==> config.mk <==
export PLATFORM = ihp-sg13g2
export DESIGN_NAME = phase_sequencer
export DESIGN_NICKNAME = d
export VERILOG_FILES = /design/src/rtl/phase_sequencer.sv
export SDC_FILE = /design/constraint.sdc
export NUM_CORES = 1
export LEC_CHECK = 0
export ABC_AREA = 1
export BUFFER_PORTS_ARGS = -buffer_cell sg13g2_buf_4
export CORE_MARGIN = 30
export CORE_UTILIZATION = 50
export DETAILED_ROUTE_END_ITERATION = 16
export GPL_TIMING_DRIVEN = 1
export HOLD_SLACK_MARGIN = 0.1
export PLACE_DENSITY = 0.75
export SYNTH_ARGS = -nofsm -noshare
export SYNTH_HDL_FRONTEND = slang
export SYNTH_SLANG_ARGS = --single-unit
==> constraint.sdc <==
create_clock -name clock -period 1.32 [get_ports clock]
set_clock_uncertainty 0.05 [all_clocks]
set_input_delay 0.264 -clock clock [delete_from_list [all_inputs] [get_ports clock]]
set_output_delay 0.264 -clock clock [all_outputs]
set_load 0.03 [all_outputs]
==> src/rtl/phase_sequencer.sv <==
// Instruction phase sequencer: debounced exec button, RUN/IDLE/HALTED control, phase stepping and retire count.
// Optional single-instruction STEP mode and step_mode port are enabled by defining PHASE_STEP_EN.
module phase_sequencer #(
  parameter int unsigned NUM_PHASES      = 5,
  parameter int unsigned DEBOUNCE_CYCLES = 4,
  parameter int unsigned COUNT_W         = 16
) (
  input  logic               clock,
  input  logic               reset,
  input  logic               exec_raw,
  input  logic               halt_req,
`ifdef PHASE_STEP_EN
  input  logic               step_mode,
`endif
  output logic [2:0]         phase,
  output logic               running,
  output logic               halt,
  output logic               phase_wrap,
  output logic [COUNT_W-1:0] instr_count
);

  // A threshold of one accepted edge gives the edge-only behaviour for DEBOUNCE_CYCLES = 0
  localparam int unsigned   DB_TH   = (DEBOUNCE_CYCLES == 0) ? 1 : DEBOUNCE_CYCLES;
  localparam int unsigned   DB_W    = $clog2(DB_TH + 1);
  localparam logic [DB_W-1:0] DB_LAST = DB_W'(DB_TH - 1);
  localparam logic [2:0]    LAST_PH = 3'(NUM_PHASES - 1);

`ifdef PHASE_STEP_EN
  typedef enum logic [1:0] {S_IDLE, S_RUN, S_HALTED, S_STEP} state_t;
`else
  typedef enum logic [1:0] {S_IDLE, S_RUN, S_HALTED} state_t;
`endif

  logic               r_sync1, r_sync2;
  logic               r_armed;
  logic               r_exec_pulse;
  logic [DB_W-1:0]    r_db_cnt;
  logic               w_db_match;

  state_t             r_state, w_state_nx;
  logic [2:0]         r_phase, w_phase_nx;
  logic               r_running, r_halt, r_wrap, w_wrap_nx;
  logic [COUNT_W-1:0] r_count, w_count_nx;
  logic               w_last, w_stop, w_running_nx, w_halt_nx;

  // Armed: counting consecutive high levels; disarmed: counting consecutive low levels
  assign w_db_match = r_armed ? r_sync2 : ~r_sync2;

  always_ff @(posedge clock or posedge reset) begin
    if (reset) begin
      r_sync1      <= 1'b0;
      r_sync2      <= 1'b0;
      r_armed      <= 1'b1;
      r_exec_pulse <= 1'b0;
      r_db_cnt     <= '0;
    end else begin
      r_sync1      <= exec_raw;
      r_sync2      <= r_sync1;
      r_exec_pulse <= 1'b0;
      if (!w_db_match) begin
        r_db_cnt <= '0;
      end else if (r_db_cnt == DB_LAST) begin
        r_db_cnt     <= '0;
        r_armed      <= ~r_armed;
        r_exec_pulse <= r_armed;
      end else begin
        r_db_cnt <= r_db_cnt + DB_W'(1);
      end
    end
  end

  assign w_last = (r_phase == LAST_PH);
  assign w_stop = (r_state == S_RUN) && r_exec_pulse;

  always_comb begin
    w_state_nx = r_state;
    w_phase_nx = r_phase;
    w_wrap_nx  = 1'b0;
    w_count_nx = r_count;
    case (r_state)
      S_IDLE: begin
        if (r_exec_pulse) begin
`ifdef PHASE_STEP_EN
          w_state_nx = step_mode ? S_STEP : S_RUN;
`else
          w_state_nx = S_RUN;
`endif
        end
      end
      S_HALTED: begin
        w_phase_nx = '0;
        if (r_exec_pulse) w_state_nx = S_RUN;
      end
      default: begin
        // RUN and STEP share the advance; exec stops RUN only, STEP ends after one wrap
        if (w_last) begin
          w_phase_nx = '0;
          w_wrap_nx  = 1'b1;
          w_count_nx = r_count + COUNT_W'(1);
          if (w_stop)                 w_state_nx = S_IDLE;
          else if (halt_req)          w_state_nx = S_HALTED;
          else if (r_state != S_RUN)  w_state_nx = S_IDLE;
        end else if (w_stop) begin
          w_state_nx = S_IDLE;
        end else begin
          w_phase_nx = r_phase + 3'd1;
        end
      end
    endcase
`ifdef PHASE_STEP_EN
    w_running_nx = (w_state_nx == S_RUN) || (w_state_nx == S_STEP);
`else
    w_running_nx = (w_state_nx == S_RUN);
`endif
    w_halt_nx = (w_state_nx == S_HALTED);
  end

  always_ff @(posedge clock or posedge reset) begin
    if (reset) begin
      r_state   <= S_IDLE;
      r_phase   <= '0;
      r_running <= 1'b0;
      r_halt    <= 1'b0;
      r_wrap    <= 1'b0;
      r_count   <= '0;
    end else begin
      r_state   <= w_state_nx;
      r_phase   <= w_phase_nx;
      r_running <= w_running_nx;
      r_halt    <= w_halt_nx;
      r_wrap    <= w_wrap_nx;
      r_count   <= w_count_nx;
    end
  end

  assign phase       = r_phase;
  assign running     = r_running;
  assign halt        = r_halt;
  assign phase_wrap  = r_wrap;
  assign instr_count = r_count;

endmodule

==> results.json, run 1 <==
{
  "status": "completed",
  "clock_sinks": 31,
  "die-area_sq_um": 16630,
  "dr.pass1.iters": 4,
  "wl_metal2_microns": 2227,
  "vias": 972,
  "layout_common_cells": "dfrbpq_1, buf_4, inv_1",
  "grt_pass1_wl_microns": 6091,
  "cap_violations": 0,
  "r2r_cells": 7,
  "start_util_pct": 50.93,
  "port_buffers": 25,
  "drive_above_1_share_pct": 25.70,
  "fin_crit_sh_pct": 94.31,
  "dp_hpwl_microns": 3163,
  "ys_seq_elements": 31,
  "ant_nets": 0,
  "r2r_end": "instr_count[14]$_DFFE_PP0P_",
  "core_area_sq_um": 4670,
  "h-tree-depth": 3,
  "crit_type": "register to register",
  "grt_overflow": 0,
  "clk_path_buf_depth": 2,
  "synth.cell_area_sq_um": 2379,
  "cts_buffers": 9,
  "gp_congestion": 0.5016,
  "fmax_ghz": 0.8033,
  "cp-startpoint": "instr_count[0]$_DFFE_PP0P_",
  "ir_drop_v": 0.003318,
  "placed_area_sq_um": 2811,
  "path_clk_slew_ns": 0.05,
  "worst_skew_pair.late_latency_ns": 0.23,
  "ys_seq_area_share_pct": 63.85,
  "grt_pass1_vias": 981,
  "tightestPinTransition_ns": 0.2179,
  "required_ns": 1.37,
  "drv_fanout": 0,
  "p_leak_uw": 0.1227,
  "relSlewSlack_pct": 91.31,
  "crit_path_end": "instr_count[14]$_DFFE_PP0P_",
  "final_common_cell": "dfrbpq_1",
  "drt_wl_total_microns": 4035,
  "grt_setup_unrepaired": "yes",
  "cp-start-kind": "register",
  "die_h_microns": 129.0,
  "final.min_clock_period_ns": 1.245,
  "syn_to_final_growth_pct": 23.95,
  "io_pins": 26,
  "drc": 0,
  "worst_ep_arrival_time_ns": 1.29,
  "r2r_slack_ns": 0.08,
  "post-route-util_pct": 63.13,
  "nets": 184,
  "finalSetupTns_ns": 0,
  "antenna_cells": 0,
  "cts_tree": "done",
  "synth_warnings": 1,
  "well_tap_count": 0,
  "powerDensity_nw_per_um2": 850.7,
  "syn_area_per_cell_sq_um": 18.30,
  "drt_iter0_markers": 27,
  "r2r-start": "instr_count[0]$_DFFE_PP0P_",
  "syn_nets": 134,
  "critPathMaxFanout": 4,
  "final_area_sq_um": 2948,
  "track_usage_pct": 3.542,
  "finalSetupViolCount": 0,
  "rows": 18,
  "metal3_length_microns": 1768,
  "whs_path_depth": 0,
  "grt_antenna_before_repair": 0,
  "die_w_microns": 129.0,
  "drv_slew": 0,
  "routed-wl-metal4_microns": 38,
  "hold_path_class": "register to register",
  "root_buffer": "buf_2",
  "grt_start_max_net_pins": 9,
  "via_per_inst": 5.430,
  "wl_per_cell_microns": 22.54,
  "finalHoldViolCount": 0,
  "hold-worst-slack_ns": 0.1482,
  "synth_cells": 130,
  "end_kind": "register",
  "synth_cell_types": 18
}
-- metrics by stage --
stage | total power, uW | cells | setup WS (ns)
final | 2508 | 179 | 0.07510
after global routing | 2616 | 179 | -0.01649
after CTS | 2510 | 175 | 0.03835
after detailed placement | 2182 | 164 | 0.06088
after global placement | 2158 | 164 | 0.1619
after floorplan | 1952 | 130 | 0.09267
-- sequential cells by signal, summed over array words and instances (netlist names) --
register,count
halt,1
instr_count,16
phase,3
phase_wrap,1
r_armed,1
r_db_cnt,3
r_exec_pulse,1
r_state,2
r_sync1,1
r_sync2,1
running,1
-- worst min path at each step --
| stage | start | endpoint | slack, ns |
|---|---|---|---|
| after global placement | r_sync1$_DFF_PP0_ | r_sync2$_DFF_PP0_ | 0.14 |
| after floorplan | r_sync1$_DFF_PP0_ | r_sync2$_DFF_PP0_ | 0.13 |
| after detailed placement | r_sync1$_DFF_PP0_ | r_sync2$_DFF_PP0_ | 0.14 |
| final | r_sync1$_DFF_PP0_ | r_sync2$_DFF_PP0_ | 0.15 |
| after global routing | r_sync1$_DFF_PP0_ | r_sync2$_DFF_PP0_ | 0.16 |
| after CTS | r_sync1$_DFF_PP0_ | r_sync2$_DFF_PP0_ | 0.15 |
-- layout make-up --
class                   count  area (sq um)
fillers                   244          1722
multi-input cells          75         727.6
repair buffers             39         477.2
inverters                  24         132.5
flip-flops and latches     31          1524
clock inverters             1         5.443
clock buffers               9         81.65
-- logic make-up after synthesis --
kind of cell / Yosys count / synth area share (%)
and+or+nand+nor: 48 / 17.47
AOI/OAI and AO/OA: 15 / 5.796
buffers and inverters: 24 / 5.568
xor gates and xnor gates: 12 / 7.323
DFF: 31 / 63.85
-- Yosys cell counts --
library cell	instances	area share (%)
inv_1	23	5.3
nand3_1	4	1.5
dfrbpq_1	31	64
xnor2_1	8	4.9
a22oi_1	1	0.46
nor2_2	3	1.4
nand2_1	12	3.7
nor3_2	2	1.4
a21oi_1	10	3.8
nand2_2	1	0.46
nand4_1	3	1.4
xor2_1	4	2.4
nor2b_1	3	1.1
o21ai_1	4	1.5
inv_2	1	0.31
and3_1	1	0.53
nor2_1	16	4.9
nor3_1	3	1.1
-- repair_timing --
action	4_1_cts	5_1_grt
hold endpoints to repair	1	0
hold buffers	1	0
setup endpoints to repair	0	3
resized for setup	0	3
setup buffers	0	4
-- critical path: stages (launching register included) --
cell and delay, ns:
dfrbpq_2 0.22, nand3_1 0.16, nor2_2 0.09, nand2_2 0.07, nor2_2 0.08, nand4_1 0.16
nor3_2 0.17, xor2_1 0.13
-- routing by layer --
metal	GRT usage, %	part of all wire [%]	vias up
Metal1	-	-	527
Metal2	8.839	55	432
Metal3	5.691	44	13
Metal4	0	0.94	0
Metal5	0	0	-
-- where the power goes --
group	internal (uW)	switching [uW]
registers	1530	106
logic	227	311
clock network	135	196
Power figures use the tool's default switching activity.
==> inputs of run 2 (changes only) <==
--- a/config.mk
+++ b/config.mk
@@ -7,7 +7,7 @@
 export LEC_CHECK = 0
 export ABC_AREA = 1
 export BUFFER_PORTS_ARGS = -buffer_cell sg13g2_buf_4
-export CORE_MARGIN = 30
+export CORE_MARGIN = 22
 export CORE_UTILIZATION = 50
 export DETAILED_ROUTE_END_ITERATION = 16
 export GPL_TIMING_DRIVEN = 1
==> run 2 against run 1 <==
  * Non-clock buffer count up 1
  * Setup slack worse by 0.00074 ns
  * Hold slack better by 0.016 ns
  * Utilization about the same
  * Clock power about the same
  * Critical path depth up 1
  * Sequential power about the same
  * Sequential cell count unchanged
  * Via count up 0.41%
  * Critical path type unchanged
  * Highest routed layer unchanged
==> results.json, run 2 (synthesis results as in run 1) <==
{
  "status": "completed",
  "end_kind": "register",
  "drv_slew": 0,
  "die_w_microns": 113.0,
  "grt_pass1_vias": 1016,
  "track_usage_pct": 4.764,
  "final.min_clock_period_ns": 1.246,
  "grt_pass1_wl_microns": 6350,
  "cts_tree": "done",
  "drt_wl_total_microns": 3950,
  "wl_per_cell_microns": 21.94,
  "layout_common_cells": "dfrbpq_1, buf_4, inv_1",
  "io_pins": 26,
  "relSlewSlack_pct": 91.71,
  "dp.cells": 165,
  "dpl_worst_slack_ns": 0.1154,
  "fin_cells": 180,
  "cts_buffers": 9,
  "clock_sinks": 31,
  "grt_antenna_before_repair": 0,
  "power.total_uw": 2497,
  "required_ns": 1.38,
  "worst_skew_pair.late_latency_ns": 0.23,
  "rows": 18,
  "final_common_cell": "dfrbpq_1",
  "crit_type": "register to register",
  "drt_iter0_markers": 41,
  "finalHoldViolCount": 0,
  "gp_congestion": 0.4889,
  "port_buffers": 25,
  "path_clk_slew_ns": 0.05,
  "grt_start_max_net_pins": 9,
  "worst_ep_arrival_time_ns": 1.31,
  "finalSetupViolCount": 0,
  "largest_reg_flops": 16,
  "ir_drop_v": 0.007440,
  "tightestPinTransition_ns": 0.2079,
  "fmax_ghz": 0.8028,
  "critPathMaxFanout": 4,
  "via_per_inst": 5.422,
  "worst_slack_ns": 0.07437,
  "cap_violations": 0,
  "grt_overflow": 0,
  "cp-start-kind": "register",
  "core_area_sq_um": 4670,
  "hold_path_class": "register to register",
  "clk_path_buf_depth": 2,
  "fin_crit_sh_pct": 94.37,
  "root_buffer": "buf_2",
  "drv_fanout": 0,
  "drive_above_1_share_pct": 23.89,
  "die-area_sq_um": 12760,
  "ant_nets": 0,
  "h-tree-depth": 3,
  "vias": 976,
  "dp_hpwl_microns": 3102,
  "drc": 0,
  "powerDensity_nw_per_um2": 846.5,
  "syn_to_final_growth_pct": 24.03,
  "post-route-util_pct": 63.17,
  "start_util_pct": 50.93,
  "well_tap_count": 0,
  "die_h_microns": 113.0,
  "p_leak_uw": 0.1234,
  "nets": 185,
  "antenna_cells": 0,
  "dr.pass1.iters": 4
}
[run 2: worst max-delay path: stages (launching register included)]
cell and delay (ns):
dfrbpq_1 0.23, nand3_1 0.13, nor2_2 0.07, nand2_2 0.07, nor2_2 0.07, nand4_1 0.18
nor3_2 0.17, nand3_1 0.10, nand2_1 0.06
[run 2: path summary, 6_finish.rpt]
path                                             from  slack, ns                          end  cells past startpoint
max                        instr_count[0]$_DFFE_PP0P_       0.07  instr_count[15]$_DFFE_PP0P_                      8
min                                 r_sync1$_DFF_PP0_       0.16            r_sync2$_DFF_PP0_                      0
max reg2reg                instr_count[0]$_DFFE_PP0P_       0.07  instr_count[15]$_DFFE_PP0P_                      8
min reg2reg                         r_sync1$_DFF_PP0_       0.16            r_sync2$_DFF_PP0_                      0
max in group asynchronous                       reset       0.63  instr_count[12]$_DFFE_PP0P_                      3
min in group asynchronous                       reset       0.31  instr_count[13]$_DFFE_PP0P_                      2
[run 2: repair_timing]
action	CTS	global route
setup endpoints to repair	0	1
hold buffers	1	0
setup buffers	0	4
endpoints found under the hold margin	1	0
gates resized for setup	0	2
[run 2: layout make-up]
cell class                      instances  area, sq um
Clock buffer                            9        81.65
Clock inverter                          1        5.443
Fill cell                             242         1720
Inverter                               24        132.5
Multi-Input combinational cell         75        727.6
Sequential cell                        31         1522
Timing Repair Buffer                   40        480.8
[run 2: metal layers]
layer   up-vias  track usage [%]  wire length, microns
Metal1      531                -                     -
Metal2      435            12.24                  2191
Metal5        -                0                     0
Metal3       10            7.443                  1709
Metal4        0                0                    49
[run 2: per-stage QoR]
stage	hold slack [ns]	instance area, sq um	setup TNS, ns
6_report	0.1641	2950	0
3_3_place_gp	0.1391	2814	0
5_1_grt	0.1774	2950	-0.02221
4_1_cts	0.1690	2918	0
2_1_floorplan	0.1336	2379	0
3_5_place_dp	0.1538	2814	0
[run 2: report_power, final]
group          total (uW)  switching, uW  internal (uW)
registers            1640            105           1530
logic                 530            308            222
clock network         333            197            135
total                2500            610           1890
